$ cat config.mk
export PLATFORM = ihp-sg13g2
export DESIGN_NAME = display7_capture
export DESIGN_NICKNAME = d
export VERILOG_FILES = /design/src/rtl/display7_pkg.sv /design/src/rtl/seg7_pattern_decode.sv /design/src/rtl/display7_capture.sv
export SDC_FILE = /design/constraint.sdc
export NUM_CORES = 1
export LEC_CHECK = 0
export BUFFER_PORTS_ARGS = -buffer_cell sg13g2_buf_1
export CAP_MARGIN = 20
export CORE_MARGIN = 22
export CORE_UTILIZATION = 38
export DETAILED_ROUTE_END_ITERATION = 8
export GPL_TIMING_DRIVEN = 0
export PLACE_DENSITY = 0.57
export SLEW_MARGIN = 5
export SYNTH_ARGS = -nofsm -noshare
export SYNTH_HDL_FRONTEND = slang
export SYNTH_SLANG_ARGS = --single-unit
$ cat constraint.sdc
create_clock -name Clk -period 1.8 [get_ports Clk]
set_input_delay 0 -clock Clk [delete_from_list [all_inputs] [get_ports Clk]]
set_output_delay 0 -clock Clk [all_outputs]
set_load 0.1 [all_outputs]
$ cat src/rtl/display7_pkg.sv
// Shared constants and types for the 7-segment capture path.
package display7_pkg;

    // Lit segment patterns, bit order g..a (bit 0 = a).
    localparam logic [6:0] PAT_0     = 7'h3F;
    localparam logic [6:0] PAT_1     = 7'h06;
    localparam logic [6:0] PAT_2     = 7'h5B;
    localparam logic [6:0] PAT_3     = 7'h4F;
    localparam logic [6:0] PAT_4     = 7'h66;
    localparam logic [6:0] PAT_5     = 7'h6D;
    localparam logic [6:0] PAT_6     = 7'h7D;
    localparam logic [6:0] PAT_7     = 7'h07;
    localparam logic [6:0] PAT_8     = 7'h7F;
    localparam logic [6:0] PAT_9     = 7'h6F;
    localparam logic [6:0] PAT_E     = 7'h79;
    localparam logic [6:0] PAT_R     = 7'h50;
    localparam logic [6:0] PAT_O     = 7'h5C;
    localparam logic [6:0] PAT_BLANK = 7'h00;

    localparam logic [3:0] CODE_E     = 4'hA;
    localparam logic [3:0] CODE_R     = 4'hB;
    localparam logic [3:0] CODE_O     = 4'hC;
    localparam logic [3:0] CODE_BAD   = 4'hE;
    localparam logic [3:0] CODE_BLANK = 4'hF;

    localparam logic [15:0] FRAME_ERRO = {CODE_E, CODE_R, CODE_R, CODE_O};

    localparam logic [1:0] IDX_D1 = 2'd3;
    localparam logic [1:0] IDX_D2 = 2'd2;
    localparam logic [1:0] IDX_D3 = 2'd1;
    localparam logic [1:0] IDX_D4 = 2'd0;

    typedef enum logic [1:0] {HUNT, SETTLE, HELD} cap_state_t;

    typedef struct packed {
        logic       valid;
        logic [1:0] idx;
    } sel_t;

    // en_b = {D1, D2, D3, D4}, active-low; only a single low enable is a real digit.
    function automatic sel_t decode_select(input logic [3:0] en_b);
        sel_t s;
        s.valid = 1'b1;
        s.idx   = IDX_D4;
        case (en_b)
            4'b0111: s.idx = IDX_D1;
            4'b1011: s.idx = IDX_D2;
            4'b1101: s.idx = IDX_D3;
            4'b1110: s.idx = IDX_D4;
            default: s.valid = 1'b0;
        endcase
        return s;
    endfunction

endpackage

$ cat src/rtl/seg7_pattern_decode.sv
// Inverse of the forward segment decoder: lit pattern to digit code.
module seg7_pattern_decode
    import display7_pkg::*;
(
    input  logic [6:0] lit,
    output logic [3:0] code,
    output logic       bad
);

    // Table lookup; anything the forward decoder never emits is flagged.
    always_comb begin
        code = CODE_BAD;
        bad  = 1'b0;
        case (lit)
            PAT_0:     code = 4'h0;
            PAT_1:     code = 4'h1;
            PAT_2:     code = 4'h2;
            PAT_3:     code = 4'h3;
            PAT_4:     code = 4'h4;
            PAT_5:     code = 4'h5;
            PAT_6:     code = 4'h6;
            PAT_7:     code = 4'h7;
            PAT_8:     code = 4'h8;
            PAT_9:     code = 4'h9;
            PAT_E:     code = CODE_E;
            PAT_R:     code = CODE_R;
            PAT_O:     code = CODE_O;
            PAT_BLANK: code = CODE_BLANK;
            default: begin
                code = CODE_BAD;
                bad  = 1'b1;
            end
        endcase
    end

endmodule

$ cat src/rtl/display7_capture.sv
// Captures a multiplexed 4-digit 7-segment scan back into digit codes.
//
// state  | meaning
// HUNT   | no valid select seen since the last blanking gap
// SETTLE | sample latched, counting identical cycles toward capture
// HELD   | current sample already captured, waiting for a change
module display7_capture
    import display7_pkg::*;
#(
    parameter int SETTLE_CYC = 4,
    parameter int STALL_CYC  = 1024
) (
    input  logic        Clk,
    input  logic        Rst,
    input  logic [6:0]  SEGs,
    input  logic        SEG_P,
    input  logic        SEG_D1,
    input  logic        SEG_D2,
    input  logic        SEG_D3,
    input  logic        SEG_D4,
    output logic [15:0] Digits,
    output logic [3:0]  DotMask,
    output logic        Frame,
    output logic        Valid,
    output logic        BadPat,
    output logic        ErrMode,
    output logic        Stall
);

    localparam int CW = $clog2(SETTLE_CYC + 1);
    localparam int SW = $clog2(STALL_CYC + 1);
    localparam logic [CW-1:0] CNT_ONE     = CW'(1);
    localparam logic [CW-1:0] SETTLE_LAST = CW'(SETTLE_CYC);
    localparam logic [SW-1:0] STALL_LOAD  = SW'(STALL_CYC - 1);

    sel_t          sel;
    cap_state_t    state, state_nxt;
    logic [1:0]    lat_idx, lat_idx_nxt;
    logic [6:0]    lat_seg, lat_seg_nxt;
    logic          lat_dp, lat_dp_nxt;
    logic [CW-1:0] cnt, cnt_nxt;
    logic          same;
    logic          capture;
    logic [3:0]    code;
    logic          bad;
    logic [3:0]    seen, seen_nxt;
    logic [15:0]   digits_nxt;
    logic [3:0]    dot_nxt;
    logic          frame_done;
    logic          have_idx;
    logic [1:0]    stall_idx;
    logic [SW-1:0] stall_rem, stall_rem_nxt;

    assign sel  = decode_select({SEG_D1, SEG_D2, SEG_D3, SEG_D4});
    assign same = (sel.idx == lat_idx) && (SEGs == lat_seg) && (SEG_P == lat_dp);

    seg7_pattern_decode u_decode (
        .lit  (~SEGs),
        .code (code),
        .bad  (bad)
    );

    // Settle FSM: next state, sample latch and capture strobe.
    always_comb begin
        state_nxt   = state;
        lat_idx_nxt = lat_idx;
        lat_seg_nxt = lat_seg;
        lat_dp_nxt  = lat_dp;
        cnt_nxt     = cnt;
        capture     = 1'b0;
        if (!sel.valid) begin
            state_nxt = HUNT;
            cnt_nxt   = '0;
        end else if (state == SETTLE && same) begin
            cnt_nxt = cnt + CNT_ONE;
            if (cnt + CNT_ONE == SETTLE_LAST) begin
                capture   = 1'b1;
                state_nxt = HELD;
            end
        end else if (state == HELD && same) begin
            state_nxt = HELD;
        end else begin
            // Fresh sample: first select after a gap, or any change.
            lat_idx_nxt = sel.idx;
            lat_seg_nxt = SEGs;
            lat_dp_nxt  = SEG_P;
            cnt_nxt     = CNT_ONE;
            if (SETTLE_CYC == 1) begin
                capture   = 1'b1;
                state_nxt = HELD;
            end else begin
                state_nxt = SETTLE;
            end
        end
    end

    // Digit/point update and frame completion, including the capturing edge.
    always_comb begin
        digits_nxt = Digits;
        dot_nxt    = DotMask;
        seen_nxt   = seen;
        if (capture) begin
            digits_nxt[{sel.idx, 2'b00} +: 4] = code;
            dot_nxt[sel.idx]                  = ~SEG_P;
            seen_nxt[sel.idx]                 = 1'b1;
        end
        frame_done = &seen_nxt;
    end

    // Stall timer: reloads on a new digit, counts down on repeats, holds in gaps.
    always_comb begin
        stall_rem_nxt = stall_rem;
        if (sel.valid) begin
            if (!have_idx || sel.idx != stall_idx) begin
                stall_rem_nxt = STALL_LOAD;
            end else if (stall_rem != '0) begin
                stall_rem_nxt = stall_rem - 1'b1;
            end
        end
    end

    // All state registers with synchronous active-low reset.
    always_ff @(posedge Clk) begin
        if (!Rst) begin
            state     <= HUNT;
            lat_idx   <= '0;
            lat_seg   <= '0;
            lat_dp    <= 1'b0;
            cnt       <= '0;
            seen      <= '0;
            Digits    <= 16'hFFFF;
            DotMask   <= '0;
            Frame     <= 1'b0;
            Valid     <= 1'b0;
            BadPat    <= 1'b0;
            ErrMode   <= 1'b0;
            Stall     <= 1'b0;
            have_idx  <= 1'b0;
            stall_idx <= '0;
            stall_rem <= STALL_LOAD;
        end else begin
            state     <= state_nxt;
            lat_idx   <= lat_idx_nxt;
            lat_seg   <= lat_seg_nxt;
            lat_dp    <= lat_dp_nxt;
            cnt       <= cnt_nxt;
            Digits    <= digits_nxt;
            DotMask   <= dot_nxt;
            BadPat    <= capture & bad;
            Frame     <= frame_done;
            seen      <= frame_done ? 4'b0000 : seen_nxt;
            if (frame_done) begin
                Valid   <= 1'b1;
                ErrMode <= (digits_nxt == FRAME_ERRO);
            end
            have_idx  <= have_idx | sel.valid;
            if (sel.valid) begin
                stall_idx <= sel.idx;
            end
            stall_rem <= stall_rem_nxt;
            Stall     <= (have_idx | sel.valid) && (stall_rem_nxt == '0);
        end
    end

endmodule

$ cat ihp-sg13g2_excerpts/config.mk
# Some lines of ihp-sg13g2/config.mk
# The design's config.mk overrides what is set with ?=.
export DONT_USE_CELLS += \
sg13g2_lgcp_1 \
sg13g2_sighold \
sg13g2_slgcp_1 \
sg13g2_dfrbp_2
export IO_PLACER_V ?= Metal2
export IO_PLACER_H ?= Metal3
export CORE_MARGIN ?= 17.5
export PLACE_DENSITY ?= 0.65
export MIN_ROUTING_LAYER    ?= Metal2
export MAX_ROUTING_LAYER    ?= Metal5
$ cat ihp-sg13g2_excerpts/tech.lef
# Some lines of ihp-sg13g2/lef/sg13g2_tech.lef
LAYER Metal1
  TYPE ROUTING ;
  DIRECTION HORIZONTAL ;
  PITCH 0.42 ;
  WIDTH 0.16 ;
END Metal1
LAYER Metal2
  TYPE ROUTING ;
  DIRECTION VERTICAL ;
  PITCH 0.48 ;
  WIDTH 0.20 ;
END Metal2
LAYER Metal3
  TYPE ROUTING ;
  DIRECTION HORIZONTAL ;
  PITCH 0.42 ;
  WIDTH 0.20 ;
END Metal3
LAYER Metal4
  TYPE ROUTING ;
  DIRECTION VERTICAL ;
  PITCH 0.48 ;
  WIDTH 0.20 ;
END Metal4
LAYER Metal5
  TYPE ROUTING ;
  DIRECTION HORIZONTAL ;
  PITCH 0.42 ;
  WIDTH 0.20 ;
END Metal5
# Some lines of ihp-sg13g2/lef/sg13g2_stdcell.lef
SITE CoreSite
  CLASS CORE ;
  SIZE 0.48 BY 3.78 ;
END CoreSite
$ cat ihp-sg13g2_excerpts/setRC.tcl
# Some lines of ihp-sg13g2/setRC.tcl
# Resistance in kohm and capacitance in pF, per um of wire. Final timing uses extracted values instead.
set_layer_rc -layer Metal2 -resistance 2.53519E-03 -capacitance 1.69121E-04
set_layer_rc -layer Metal3 -resistance 1.54329E-03 -capacitance 1.82832E-04
set_layer_rc -layer Metal4 -resistance 6.31424E-04 -capacitance 1.66454E-04
set_layer_rc -layer Metal5 -resistance 6.84051E-04 -capacitance 8.57431E-05
set_wire_rc -signal -resistance 2.07259E-03 -capacitance 1.73072E-04
set_wire_rc -clock -resistance 2.48603E-03 -capacitance 1.44812E-04
$ cat ihp-sg13g2_excerpts/cells.lib
/* Excerpt of the cell library that the flow read, with its values unchanged. Cells: for some kinds
   of gate, the type with the most instances after synthesis of the first run. Some cells of the
   worst setup path after layout of the first run are included. Delay tables are given for some arcs
   of that path. Other cells, attributes and tables are omitted. */
/* ihp-sg13g2/lib/sg13g2_stdcell_typ_1p20V_25C.lib */
library (sg13g2_stdcell_typ_1p20V_25C) {
  delay_model : table_lookup;
  capacitive_load_unit (1,pf);
  leakage_power_unit : "1pW";
  time_unit : "1ns";
  voltage_unit : "1V";
  nom_temperature : 25;
  nom_voltage : 1.2;
  operating_conditions (sg13g2_stdcell_typ_1p20V_25C) {
    process : 1;
    temperature : 25;
    voltage : 1.2;
  }
  lu_table_template (TIMING_DELAY_7x7ds1) {
    variable_1 : input_net_transition;
    variable_2 : total_output_net_capacitance;
  }
  cell (sg13g2_a21oi_1) {
    area : 9.072;
    pin (Y) {
      direction : "output";
      function : "!((A1*A2)+B1)";
      timing () {
        related_pin : "A2";
        timing_sense : negative_unate;
        timing_type : combinational;
        cell_rise (TIMING_DELAY_7x7ds1) {
          index_1 ("0.0186, 0.0966, 0.174, 0.3294, 0.6408, 1.263, 2.5074");
          index_2 ("0.001, 0.0234, 0.039, 0.0648, 0.108, 0.18, 0.3");
          values ( \
            "0.0549455, 0.186451, 0.276798, 0.42621, 0.675843, 1.09195, 1.7847", \
            "0.0831245, 0.219637, 0.310125, 0.459486, 0.709508, 1.12567, 1.81979", \
            "0.100136, 0.247476, 0.338835, 0.488364, 0.738427, 1.15533, 1.84734", \
            "0.12236, 0.296557, 0.393826, 0.546295, 0.796906, 1.21322, 1.90683", \
            "0.149599, 0.375366, 0.487611, 0.654506, 0.914106, 1.33362, 2.02739", \
            "0.180584, 0.486707, 0.627909, 0.826543, 1.11728, 1.56075, 2.26428", \
            "0.221985, 0.635455, 0.826465, 1.08257, 1.43728, 1.94731, 2.70578" \
          );
        }
      }
    }
    pin (A1) {
      direction : "input";
      capacitance : 0.00301392;
    }
    pin (A2) {
      direction : "input";
      capacitance : 0.00304949;
    }
    pin (B1) {
      direction : "input";
      capacitance : 0.00287829;
    }
  }
  cell (sg13g2_dfrbpq_1) {
    area : 48.9888;
    cell_leakage_power : 510.516;
    pin (Q) {
      direction : "output";
      function : "IQ";
    }
    pin (CLK) {
      direction : "input";
      capacitance : 0.00276968;
    }
    pin (D) {
      direction : "input";
      capacitance : 0.00141962;
    }
    pin (RESET_B) {
      direction : "input";
      capacitance : 0.00508666;
    }
    ff (IQ,IQN) {
      clear : "RESET_B'";
      clocked_on : "CLK";
      next_state : "D";
    }
  }
  cell (sg13g2_nand2_1) {
    area : 7.2576;
    cell_leakage_power : 81.2456;
    pin (Y) {
      direction : "output";
      function : "!(A*B)";
    }
    pin (A) {
      direction : "input";
      capacitance : 0.00288593;
    }
    pin (B) {
      direction : "input";
      capacitance : 0.00297812;
    }
  }
  cell (sg13g2_nand4_1) {
    area : 10.8864;
    pin (Y) {
      direction : "output";
      function : "!(A*B*C*D)";
      timing () {
        related_pin : "B";
        timing_sense : negative_unate;
        timing_type : combinational;
        cell_fall (TIMING_DELAY_7x7ds1) {
          index_1 ("0.0186, 0.0966, 0.174, 0.3294, 0.6408, 1.263, 2.5074");
          index_2 ("0.001, 0.0234, 0.039, 0.0648, 0.108, 0.18, 0.3");
          values ( \
            "0.0712232, 0.249198, 0.371532, 0.573904, 0.912287, 1.4768, 2.41725", \
            "0.0971045, 0.281225, 0.404159, 0.607289, 0.945852, 1.51009, 2.45048", \
            "0.115536, 0.311595, 0.435433, 0.638403, 0.97753, 1.54208, 2.48256", \
            "0.142168, 0.366828, 0.495835, 0.701153, 1.0408, 1.60588, 2.54714", \
            "0.179651, 0.458491, 0.602686, 0.821321, 1.16821, 1.73442, 2.67545", \
            "0.235331, 0.597597, 0.774187, 1.02576, 1.4034, 1.98936, 2.93715", \
            "0.322433, 0.80121, 1.02814, 1.34115, 1.78887, 2.44142, 3.4374" \
          );
        }
      }
    }
    pin (A) {
      direction : "input";
      capacitance : 0.00287103;
    }
    pin (B) {
      direction : "input";
      capacitance : 0.00301034;
    }
    pin (C) {
      direction : "input";
      capacitance : 0.00302907;
    }
    pin (D) {
      direction : "input";
      capacitance : 0.00299934;
    }
  }
  cell (sg13g2_nor2_1) {
    area : 7.2576;
    cell_leakage_power : 82.9235;
    pin (Y) {
      direction : "output";
      function : "!(A+B)";
    }
    pin (A) {
      direction : "input";
      capacitance : 0.00304068;
    }
    pin (B) {
      direction : "input";
      capacitance : 0.00291906;
    }
  }
  cell (sg13g2_o21ai_1) {
    area : 9.072;
    cell_leakage_power : 126.64;
    pin (Y) {
      direction : "output";
      function : "!((A1+A2)*B1)";
    }
    pin (A1) {
      direction : "input";
      capacitance : 0.00337155;
    }
    pin (A2) {
      direction : "input";
      capacitance : 0.0033406;
    }
    pin (B1) {
      direction : "input";
      capacitance : 0.00320963;
    }
  }
}
Cells and area after synthesis of the first run, for the excerpt's cell types
{"cell_type": "dfrbpq_1", "n": 58, "area_um2": 2841.4}
{"cell_type": "nor2_1", "n": 43, "area_um2": 312.1}
{"cell_type": "o21ai_1", "n": 39, "area_um2": 353.8}
{"cell_type": "nand2_1", "n": 31, "area_um2": 225.0}
{"cell_type": "a21oi_1", "n": 18, "area_um2": 163.3}
{"cell_type": "nand4_1", "n": 10, "area_um2": 108.9}
{"cell_type": "types not in the excerpt (31)", "n": 235, "area_um2": 2692.2}
{"cell_type": "all cells", "n": 434, "area_um2": 6696.6}

Slew, load and delay along the final worst setup path of the first run
Extracted parasitics: loads include the wires, and delays are computed at the effective capacitance, not at the whole load.
{"block": "layout_path_start", "path_kind": "register to register", "launch_clk_at_ns": 0.3322}
{"cell_type": "dfrbpq_2", "arc": "CLK to Q", "edges": "rise to fall", "input_wire_delay_ns": 0.0000, "input_slew_ns": 0.0333, "fanout": 2, "output_load_pF": 0.0091, "arc_delay_ns": 0.1848}
{"cell_type": "xor2_1", "arc": "B to X", "edges": "fall to fall", "input_wire_delay_ns": 0.0001, "input_slew_ns": 0.0279, "fanout": 1, "output_load_pF": 0.0107, "arc_delay_ns": 0.1111}
{"cell_type": "nor4_2", "arc": "A to Y", "edges": "fall to rise", "input_wire_delay_ns": 0.0002, "input_slew_ns": 0.0806, "fanout": 2, "output_load_pF": 0.0124, "arc_delay_ns": 0.1998}
{"cell_type": "and4_2", "arc": "A to X", "edges": "rise to rise", "input_wire_delay_ns": 0.0002, "input_slew_ns": 0.1631, "fanout": 1, "output_load_pF": 0.0096, "arc_delay_ns": 0.2174}
{"cell_type": "buf_8", "arc": "A to X", "edges": "rise to rise", "input_wire_delay_ns": 0.0001, "input_slew_ns": 0.0561, "fanout": 7, "output_load_pF": 0.0308, "arc_delay_ns": 0.0857}
{"cell_type": "and4_1", "arc": "B to X", "edges": "rise to rise", "input_wire_delay_ns": 0.0005, "input_slew_ns": 0.0296, "fanout": 1, "output_load_pF": 0.0112, "arc_delay_ns": 0.1696}
{"cell_type": "buf_8", "arc": "A to X", "edges": "rise to rise", "input_wire_delay_ns": 0.0002, "input_slew_ns": 0.0717, "fanout": 3, "output_load_pF": 0.0281, "arc_delay_ns": 0.0921}
{"cell_type": "buf_16", "arc": "A to X", "edges": "rise to rise", "input_wire_delay_ns": 0.0007, "input_slew_ns": 0.0291, "fanout": 2, "output_load_pF": 0.0243, "arc_delay_ns": 0.0656}
{"cell_type": "buf_16", "arc": "A to X", "edges": "rise to rise", "input_wire_delay_ns": 0.0005, "input_slew_ns": 0.0204, "fanout": 6, "output_load_pF": 0.0273, "arc_delay_ns": 0.0620}
{"cell_type": "nand3_1", "arc": "B to Y", "edges": "rise to fall", "input_wire_delay_ns": 0.0001, "input_slew_ns": 0.0207, "fanout": 1, "output_load_pF": 0.0061, "arc_delay_ns": 0.0847}
{"cell_type": "a21oi_1", "arc": "A2 to Y", "edges": "fall to rise", "input_wire_delay_ns": 0.0001, "input_slew_ns": 0.1010, "fanout": 2, "output_load_pF": 0.0072, "arc_delay_ns": 0.1218}
{"cell_type": "nand4_1", "arc": "B to Y", "edges": "rise to fall", "input_wire_delay_ns": 0.0000, "input_slew_ns": 0.1051, "fanout": 1, "output_load_pF": 0.0102, "arc_delay_ns": 0.1751}
{"cell_type": "o21ai_1", "arc": "A1 to Y", "edges": "fall to rise", "input_wire_delay_ns": 0.0002, "input_slew_ns": 0.1560, "fanout": 1, "output_load_pF": 0.0027, "arc_delay_ns": 0.1222}
{"block": "layout_capture", "arrival_time_ns": 2.0270, "required_ns": 1.9955, "slack_ns": -0.0316}

==> results.cfg, run 1 <==
[worst_setup_path]
worst-r2r-cell-count = 12
critPathKind = reg -> reg
rrSetupSlack_ps = -30
crit_path_start_kind = flip-flop
required_ps = 2000
cp-endpoint = ErrMode$_SDFFE_PN0P_
crit_fanout = 7
end_kind = flip-flop
crit_arrival_ps = 2030
reg2reg_from = lat_seg[3]$_SDFFE_PN0P_
cp-startpoint = lat_seg[3]$_SDFFE_PN0P_
worstReg2RegEnd = ErrMode$_SDFFE_PN0P_

[timing]
skew_ps = 9.86
fin_crit_ps = 1830
worst_pin_slew_ps = 447
finalHoldViolations = 0
setup_viol = 1
finalCritPeriodShare_pct = 102
clock.fmax_mhz = 546
slew_headroom_pct = 82.2
drv_fanout = 1
maxSlewViolCount = 0
grt_setup_unrepaired = true
setup_ws_ps = -31.6

[synth]
ys_ff_latch = 58
yosysTopAreaCellShare_pct = 42.4
synth_area_leaders = dfrbpq_1, o21ai_1, nor2_1
synth.avg_cell_area_um2 = 15.4
ys_seq_area_share_pct = 42.4
yosysWarningCount = 1
yosysMostFrequentCell = dfrbpq_1
ys.flop_type = dfrbpq_1
synth_common_cells = dfrbpq_1, nor2_1, o21ai_1
synth_area_leader_cell = dfrbpq_1
yosysUniqueCellTypes = 37
synth_area_um2 = 6700
netlist_instances = 434

[place]
io_buffers = 28
place_hpwl_mm = 10.6
globalplace.congestion = 0.499
placed_area_um2 = 7440

[routing]
drt-total-wl_mm = 13.9
wl_per_cell_um = 23.8
antenna_left = 0
viasPerCell = 5.74
first_pass_iters = 5
drt_iter0_drc = 155
drcViolationCount = 0
num_vias = 3351

[final_layout]
fillers = 1017
n_antenna_cell = 0
layout.nets = 594
synthToLayoutAreaGrowth_pct = 24.0
drive_above_1_share_pct = 12.0
regArea_um2 = 2840
fin_area_um2 = 8310
multi_input_area_um2 = 3320

[run_status]
outcome = complete, but fails checks
violations = fanout limit, setup timing

[run]
maxCapViolCount = 0

[pwr]
power.leakage_uw = 0.590
power_uw = 3020
max-vdd-ir-drop_uv = 3260
power_density_nw_per_um2 = 364

[hold_path]
hold_path_class = in -> reg

[clock_network]
cts_tree = done
htreeDepth = 4
cts_buffers = 17
cts_sinks = 58
clkTransAtPathRegs_ps = 30
root_buffer = buf_4
insertion_delay_ps = 330
cts.path.max_buffers = 2

[global_route]
overflow = 0
antenna_found_initial = 0
grt_pass1_wl_mm = 21.8
track_usage_pct = 6.21
grt_pass1_vias = 3352
grt_max_degree = 17

[die]
dieArea_um2 = 31200
placementRows = 34
nWellTaps = 0
die_w_um = 177
coreArea_um2 = 17000
start_util_pct = 39.3
dieHeight_um = 177
io_pins = 39
## power breakdown
part / switching, uW / internal (uW)
clock network: 400 / 678
registers: 9.80 / 1690
logic: 138 / 106
total: 548 / 2470
## cells in the final DEF, fill, tap and decap left out, drive strengths merged
master | Yosys | routed
a21o | 8 | 8
a21oi | 18 | 18
a221oi | 8 | 8
a22oi | 9 | 9
and2 | 29 | 29
and3 | 4 | 4
and4 | 6 | 6
buf | 39 | 117
dfrbpq | 58 | 58
dlygate4sd3 | 0 | 9
inv | 17 | 23
mux2 | 15 | 15
nand2 | 31 | 31
nand2b | 19 | 19
nand3 | 18 | 18
nand3b | 6 | 6
nand4 | 10 | 10
nor2 | 43 | 43
nor2b | 3 | 3
nor3 | 22 | 22
nor4 | 9 | 9
o21ai | 39 | 39
or2 | 3 | 3
or3 | 1 | 1
or4 | 3 | 3
tiehi | 1 | 58
xnor2 | 3 | 3
xor2 | 12 | 12
## metal layers
| metal | vias up | track usage [%] | wire length, um |
|---|---|---|---|
| Metal4 | 0 | 0 | 518 |
| Metal3 | 94 | 9.89 | 6150 |
| Metal2 | 1474 | 15.6 | 7230 |
| Metal1 | 1783 | - | - |
| Metal5 | - | 0 | 0 |
## area by class of cell
cell class | count | share of cell area (%)
tie | 58 | 5.07
clock buffer | 17 | 4.72
sequential | 58 | 34.3
timing repair buffer | 70 | 7.99
inverter | 17 | 1.11
buffer | 39 | 6.44
multi-input combinational | 319 | 40.0
clock inverter | 6 | 0.393
## worst max-delay path, stage by stage, from the launching register on
cell      delay, ps
dfrbpq_2        180
xor2_1          110
nor4_2          200
and4_2          220
buf_8            90
and4_1          170
buf_8            90
buf_16           70
buf_16           60
nand3_1          80
a21oi_1         120
nand4_1         180
o21ai_1         120
## sequential cells by signal, summed over array words and instances (netlist names), 2 cells and up
signal	count
Digits	16
DotMask	4
cnt	3
lat_idx	2
lat_seg	7
seen	4
stall_idx	2
stall_rem	11
state	2
## timing repair
item / in CTS / in global routing
pin swaps: 10 / 9
resized for setup: 17 / 10
hold endpoints to repair: 12 / 0
hold buffers: 9 / 0
endpoints found under the setup margin: 16 / 16
setup buffers: 3 / 12
## worst min path at each step
stage                start                   endpoint  slack, ps  cells after the start
floorplan            SEG_P    DotMask[0]$_SDFFE_PN0P_        130                      2
global placement    SEG_D2  stall_idx[1]$_SDFFE_PN0P_        230                      3
detailed placement  SEG_D2  stall_idx[1]$_SDFFE_PN0P_        230                      3
CTS                 SEG_D3       Digits[6]$_SDFF_PN1_         20                      4
global route        SEG_D3    lat_idx[1]$_SDFFE_PN0P_         50                      5
finish              SEG_D3       Digits[6]$_SDFF_PN1_         20                      4
## logic make-up after synthesis
logic type | share of synthesized area (%)
DFF | 42.4
AOI/OAI and AO/OA | 12.5
other | 0.108
muxes | 4.09
xor gates and xnor gates | 3.25
buffers and inverters | 9.05
and+or+nand+nor | 28.6
## per-stage QoR
| step | util, % | TNS (ps) | std cells | hold WS (ps) | worst slack (ps) |
|---|---|---|---|---|---|
| after global routing | 48.8 | -455 | 584 | 46.5 | -138 |
| after detailed placement | 43.7 | -3480 | 537 | 232 | -277 |
| final | 48.8 | -31.6 | 584 | 25.0 | -31.6 |
| after CTS | 48.0 | -37.1 | 572 | 22.3 | -37.1 |
| after global placement | 43.0 | -106 | 519 | 228 | -106 |
| after floorplan | - | 0 | 491 | 129 | 247 |
(Power assumes the default switching activity.)
==> run 2: changes to the inputs <==
--- a/config.mk
+++ b/config.mk
@@ -12,6 +12,7 @@
 export DETAILED_ROUTE_END_ITERATION = 8
 export GPL_TIMING_DRIVEN = 0
 export PLACE_DENSITY = 0.57
+export SKIP_CTS_REPAIR_TIMING = 1
 export SLEW_MARGIN = 5
 export SYNTH_ARGS = -nofsm -noshare
 export SYNTH_HDL_FRONTEND = slang
==> constraint.sdc (replaced) <==
create_clock -name Clk -period 1.7 [get_ports Clk]
set_input_delay 0.34 -clock Clk [delete_from_list [all_inputs] [get_ports Clk]]
set_output_delay 0.34 -clock Clk [all_outputs]
set_load 0.1 [all_outputs]
==> run 2 against run 1 <==
Net effect: the run still ends with fanout limit, setup timing unresolved; sequential power rose by 6%; cell count fell by 1.0%; critical path depth rose by 1; count of clock-buffer cells in the layout did not move; non-clock buffer count fell by 6; clock power rose by 6%; global-route usage fell by 0.082 points; routed wire length rose by 0.51%; largest cell class unchanged; largest power group unchanged.
==> results.cfg, run 2 (synthesis results as in run 1) <==
[routing]
viasPerCell = 5.81
drt-total-wl_mm = 14.0
drt_iter0_drc = 198
wl_per_cell_um = 24.2
drcViolationCount = 0
routed-wl-metal4_um = 228
wl_metal3_mm = 6.21
antenna_left = 0
first_pass_iters = 4
num_vias = 3361
metal2_length_mm = 7.52

[pwr]
power_density_nw_per_um2 = 381
max-vdd-ir-drop_uv = 6200
power.leakage_uw = 0.585

[final_layout]
reg_top3 = Digits x16, stall_rem x11, lat_seg x7
regMostFlops = Digits
fin_util_pct = 49.1
fin_area_um2 = 8360
layout_common_cells = buf_1, tiehi, dfrbpq_1, o21ai_1, nor2_1
largest_reg_flops = 16
layout.nets = 588
layout_commonest_cell = buf_1
synthToLayoutAreaGrowth_pct = 24.8
drive_above_1_share_pct = 15.1
n_antenna_cell = 0

[global_route]
grt_max_degree = 17
antenna_found_initial = 0
track_usage_pct = 6.13
overflow = 0
grt_pass1_wl_mm = 21.5
grt_pass1_vias = 3343

[die]
dieArea_um2 = 31200
dieHeight_um = 177
nWellTaps = 0
die_w_um = 177
coreArea_um2 = 17000
placementRows = 34
io_pins = 39
start_util_pct = 39.3

[worst_setup_path]
end_kind = flip-flop
rrSetupSlack_ps = -120
critPathKind = in -> reg
crit_fanout = 8
required_ps = 1890
cp-startpoint = SEGs[6]
crit_path_start_kind = input port
crit_arrival_ps = 2030
reg2reg_from = lat_seg[6]$_SDFFE_PN0P_

[timing]
finalCritPeriodShare_pct = 108
clock.fmax_mhz = 545
setup_ws_ps = -134
fin_hold_ws_ps = 237
maxSlewViolCount = 0
finalSetupTns_ps = -348
fin_crit_ps = 1830
drv_fanout = 1
worst_pin_slew_ps = 451
finalHoldViolations = 0
setup_viol = 11
skew_ps = 5.65
grt_setup_unrepaired = true
slew_headroom_pct = 82.0

[clock_network]
root_buffer = buf_4
insertion_delay_ps = 330
clkTransAtPathRegs_ps = 30
cts_sinks = 58
cts_buffers = 17
cts_tree = done
cts.path.max_buffers = 2
htreeDepth = 4

[place]
place_hpwl_mm = 10.6
globalplace.congestion = 0.511
io_buffers = 28
placed_area_um2 = 7580
post-place-ws_ps = -673

[hold_path]
hold_path_class = in -> reg
min-delay-start = SEG_D2

[run_status]
violations = fanout limit, setup timing
outcome = complete, but fails checks

[run]
maxCapViolCount = 0
run 2: cell count changes in the layout (fill, tap and decap cells not counted), moves of 3 or more:
cell           change
a21oi_2            +3
dlygate4sd3_1      -9
nor2_1             -4
buf_8              +4
a21oi_1            -3
buf_1              -3
nor2_2             +4
run 2: routing by layer:
metal	track usage, %	vias up	share of wire [%]
Metal2	15.0	1543	54
Metal3	10.0	51	44
Metal4	0	2	1.6
Metal5	0	-	0.043
Metal1	-	1765	-
run 2: report_power, final:
part	total (uW)	switching (uW)	internal (uW)
clock	1140	417	718
combinational	255	146	109
sequential	1800	10.4	1790
run 2: worst max-delay path: stages:
cell     delay (ps)
buf_4            60
buf_2           110
xor2_1          120
nor4_2          200
and4_2          240
and4_1          200
buf_8           100
buf_16           70
buf_16           60
nand3_1          90
a21oi_2         100
nand4_1         190
o21ai_1         130
run 2: final timing paths:
check	endpoint	cells past startpoint
max	ErrMode$_SDFFE_PN0P_	13
min	stall_idx[1]$_SDFFE_PN0P_	3
max reg2reg	ErrMode$_SDFFE_PN0P_	11
min reg2reg	ErrMode$_SDFFE_PN0P_	2
run 2: metrics by stage:
step           instances  power (uW)
2_1_floorplan        491        2000
3_3_place_gp         519        2050
3_5_place_dp         537        2060
4_1_cts              560        3210
5_1_grt              578        3300
6_report             578        3190
run 2: area by class of cell:
cell class	instances	area, um2
Fill cell	1022	8670
Multi-Input combinational cell	319	3370
Sequential cell	58	2850
Timing Repair Buffer	68	662
Buffer	35	543
Tie cell	58	421
Clock buffer	17	392
Inverter	17	92.5
Clock inverter	6	32.7
==> run 3: changes to the inputs <==
--- a/config.mk
+++ b/config.mk
@@ -5,7 +5,7 @@
 export SDC_FILE = /design/constraint.sdc
 export NUM_CORES = 1
 export LEC_CHECK = 0
-export BUFFER_PORTS_ARGS = -buffer_cell sg13g2_buf_1
+export BUFFER_PORTS_ARGS = -buffer_cell sg13g2_buf_2
 export CAP_MARGIN = 20
 export CORE_MARGIN = 22
 export CORE_UTILIZATION = 38
==> run 3 against run 2 <==
Net effect: the flow still finishes with violations (fanout limit, setup timing); die area stayed put; clock power hardly changed; largest cell class unchanged; critical path depth is 1 higher; sequential cell count stayed put; critical endpoint unchanged; power is 0.16% lower; combinational power is 2% lower; clock skew is 3.0 ps higher.
==> results.cfg, run 3 (synthesis results as in run 1) <==
[pwr]
p_sw_uw = 568
pwr-share-seq_pct = 56.5
max-vdd-ir-drop_uv = 4670
power_density_nw_per_um2 = 379
swShare_pct = 17.9
combinationalPowerShare_pct = 7.9
p_clk_share_pct = 35.6
power.internal_uw = 2610
power.leakage_uw = 0.585

[timing]
finalSetupTns_ps = -383
worst_pin_slew_ps = 401
setup_viol = 14
clock.fmax_mhz = 557
finalCritPeriodShare_pct = 106
finalHoldViolations = 0
grt_setup_unrepaired = true
skew_ps = 8.68
fin_crit_ps = 1790
setup_ws_ps = -95.0
drv_fanout = 1
slew_headroom_pct = 84.0
fin_hold_ws_ps = 239
maxSlewViolCount = 0

[clock_network]
insertion_delay_ps = 330
cts_sinks = 58
htreeDepth = 4
cts_tree = done
clkTransAtPathRegs_ps = 30
cts.path.max_buffers = 2
root_buffer = buf_4
cts_buffers = 17

[final_layout]
largest_reg_flops = 16
layout_common_cells = tiehi, dfrbpq_1, buf_1, nor2_1, o21ai_1
regMostFlops = Digits
layout.cells.non_filler = 584
synthToLayoutAreaGrowth_pct = 25.2
fin_util_pct = 49.3
fillers = 1017
layout.nets = 594
layout_commonest_cell = tiehi
regArea_um2 = 2850
multi_input_area_um2 = 3340
reg_top3 = Digits x16, stall_rem x11, lat_seg x7
n_antenna_cell = 0
drive_above_1_share_pct = 18.7

[routing]
drcViolationCount = 0
drt-total-wl_mm = 13.9
drt_iter0_drc = 219
wl_per_cell_um = 23.8
antenna_left = 0
num_vias = 3388
first_pass_iters = 4
viasPerCell = 5.80

[worst_setup_path]
cp_num_buf_inv = 6
slowest_stage = and4_2
crit_path_start_kind = input port
cp_slowest_stage_delay_ps = 210
end_kind = flip-flop
required_ps = 1900
crit_fanout = 8
worst-r2r-cell-count = 12
rrSetupSlack_ps = -80
critPathKind = in -> reg
critical-path-top-delay-family = simple AND/OR/NAND/NOR gates
crit_path_cell_trace = buf_4 -> buf_2 -> xor2_1 -> nor4_2 -> and4_2 -> buf_8 -> and4_1 -> buf_8 -> buf_16 -> buf_16 -> nand3_1 -> a21oi_2 -> nand4_1 -> o21ai_1
worstReg2RegEnd = ErrMode$_SDFFE_PN0P_
crit_arrival_ps = 2000
reg2reg_from = lat_seg[0]$_SDFFE_PN0P_

[place]
post-place-ws_ps = -626
placed_cells = 537
io_buffers = 28
globalplace.congestion = 0.511
place_hpwl_mm = 10.6

[run_status]
violations = fanout limit, setup timing
outcome = complete, but fails checks

[hold_path]
min-delay-start = SEG_D2
whs_endpoint = lat_idx[1]$_SDFFE_PN0P_
hold_path_class = in -> reg
holdPathStages = 3

[die]
dieArea_um2 = 31200
start_util_pct = 39.3
coreArea_um2 = 17000
io_pins = 39
nWellTaps = 0
dieHeight_um = 177
placementRows = 34
die_w_um = 177

[global_route]
track_usage_pct = 6.13
overflow = 0
grt_pass1_vias = 3359
grt_pass1_wl_mm = 21.6
grt_max_degree = 17
antenna_found_initial = 0

[run]
maxCapViolCount = 0
## run 3: changes by cell type in the layout (fill, tap and decap cells not counted), moves of 3 or more
cell    change
buf_8       -3
buf_1      -21
buf_2      +29
nor2_2      -3
nor2_1      +3
## run 3: worst reg2reg max path, stage by stage (launching register included)
cell,delay (ps)
dfrbpq_1,190
xor2_1,110
nor4_2,180
and4_2,220
buf_8,80
and4_1,180
buf_8,100
buf_16,70
buf_16,60
nand3_1,90
a21oi_2,100
nand4_1,180
o21ai_1,120
## run 3: power by group through the flow
stage	Combinational, uW	Sequential, uW	Clock (uW)
2_1_floorplan	190	1810	0
3_3_place_gp	235	1810	0
3_5_place_dp	248	1810	0
4_1_cts	249	1790	1160
5_1_grt	279	1800	1220
6_report	251	1800	1130
## run 3: cell type report
type,count,area share (%)
repair buffers,71,7.81
inverters,17,1.10
clock inverters,6,0.389
flip-flops and latches,58,34.0
tie cells,58,5.02
clock buffers,17,4.67
plain buffers,38,7.20
multi-input cells,319,39.8
## run 3: layer usage
metal	vias to the layer above	global-route usage (%)	wire length (um)
Metal1	1779	-	-
Metal5	-	0	2
Metal2	1536	15.1	7240
Metal3	71	10.0	6250
Metal4	2	0	420
## run 3: how the worst max path moves through the flow
stage / slack, ps / depth (start not counted) / startpoint / end
5_1_grt: -210 / 10 / lat_seg[6]$_SDFFE_PN0P_ / ErrMode$_SDFFE_PN0P_
3_3_place_gp: -380 / 10 / SEG_P / ErrMode$_SDFFE_PN0P_
6_report: -90 / 14 / SEGs[6] / ErrMode$_SDFFE_PN0P_
4_1_cts: -290 / 14 / SEGs[5] / ErrMode$_SDFFE_PN0P_
2_1_floorplan: -40 / 12 / SEGs[5] / ErrMode$_SDFFE_PN0P_
3_5_place_dp: -630 / 14 / SEGs[5] / ErrMode$_SDFFE_PN0P_
## run 3: metrics by stage
step / total power (uW) / instance area [um2]
detailed placement: 2060 / 7630
global route: 3300 / 8390
CTS: 3210 / 8050
global placement: 2050 / 7500
finish: 3180 / 8390
floorplan: 2000 / 7240
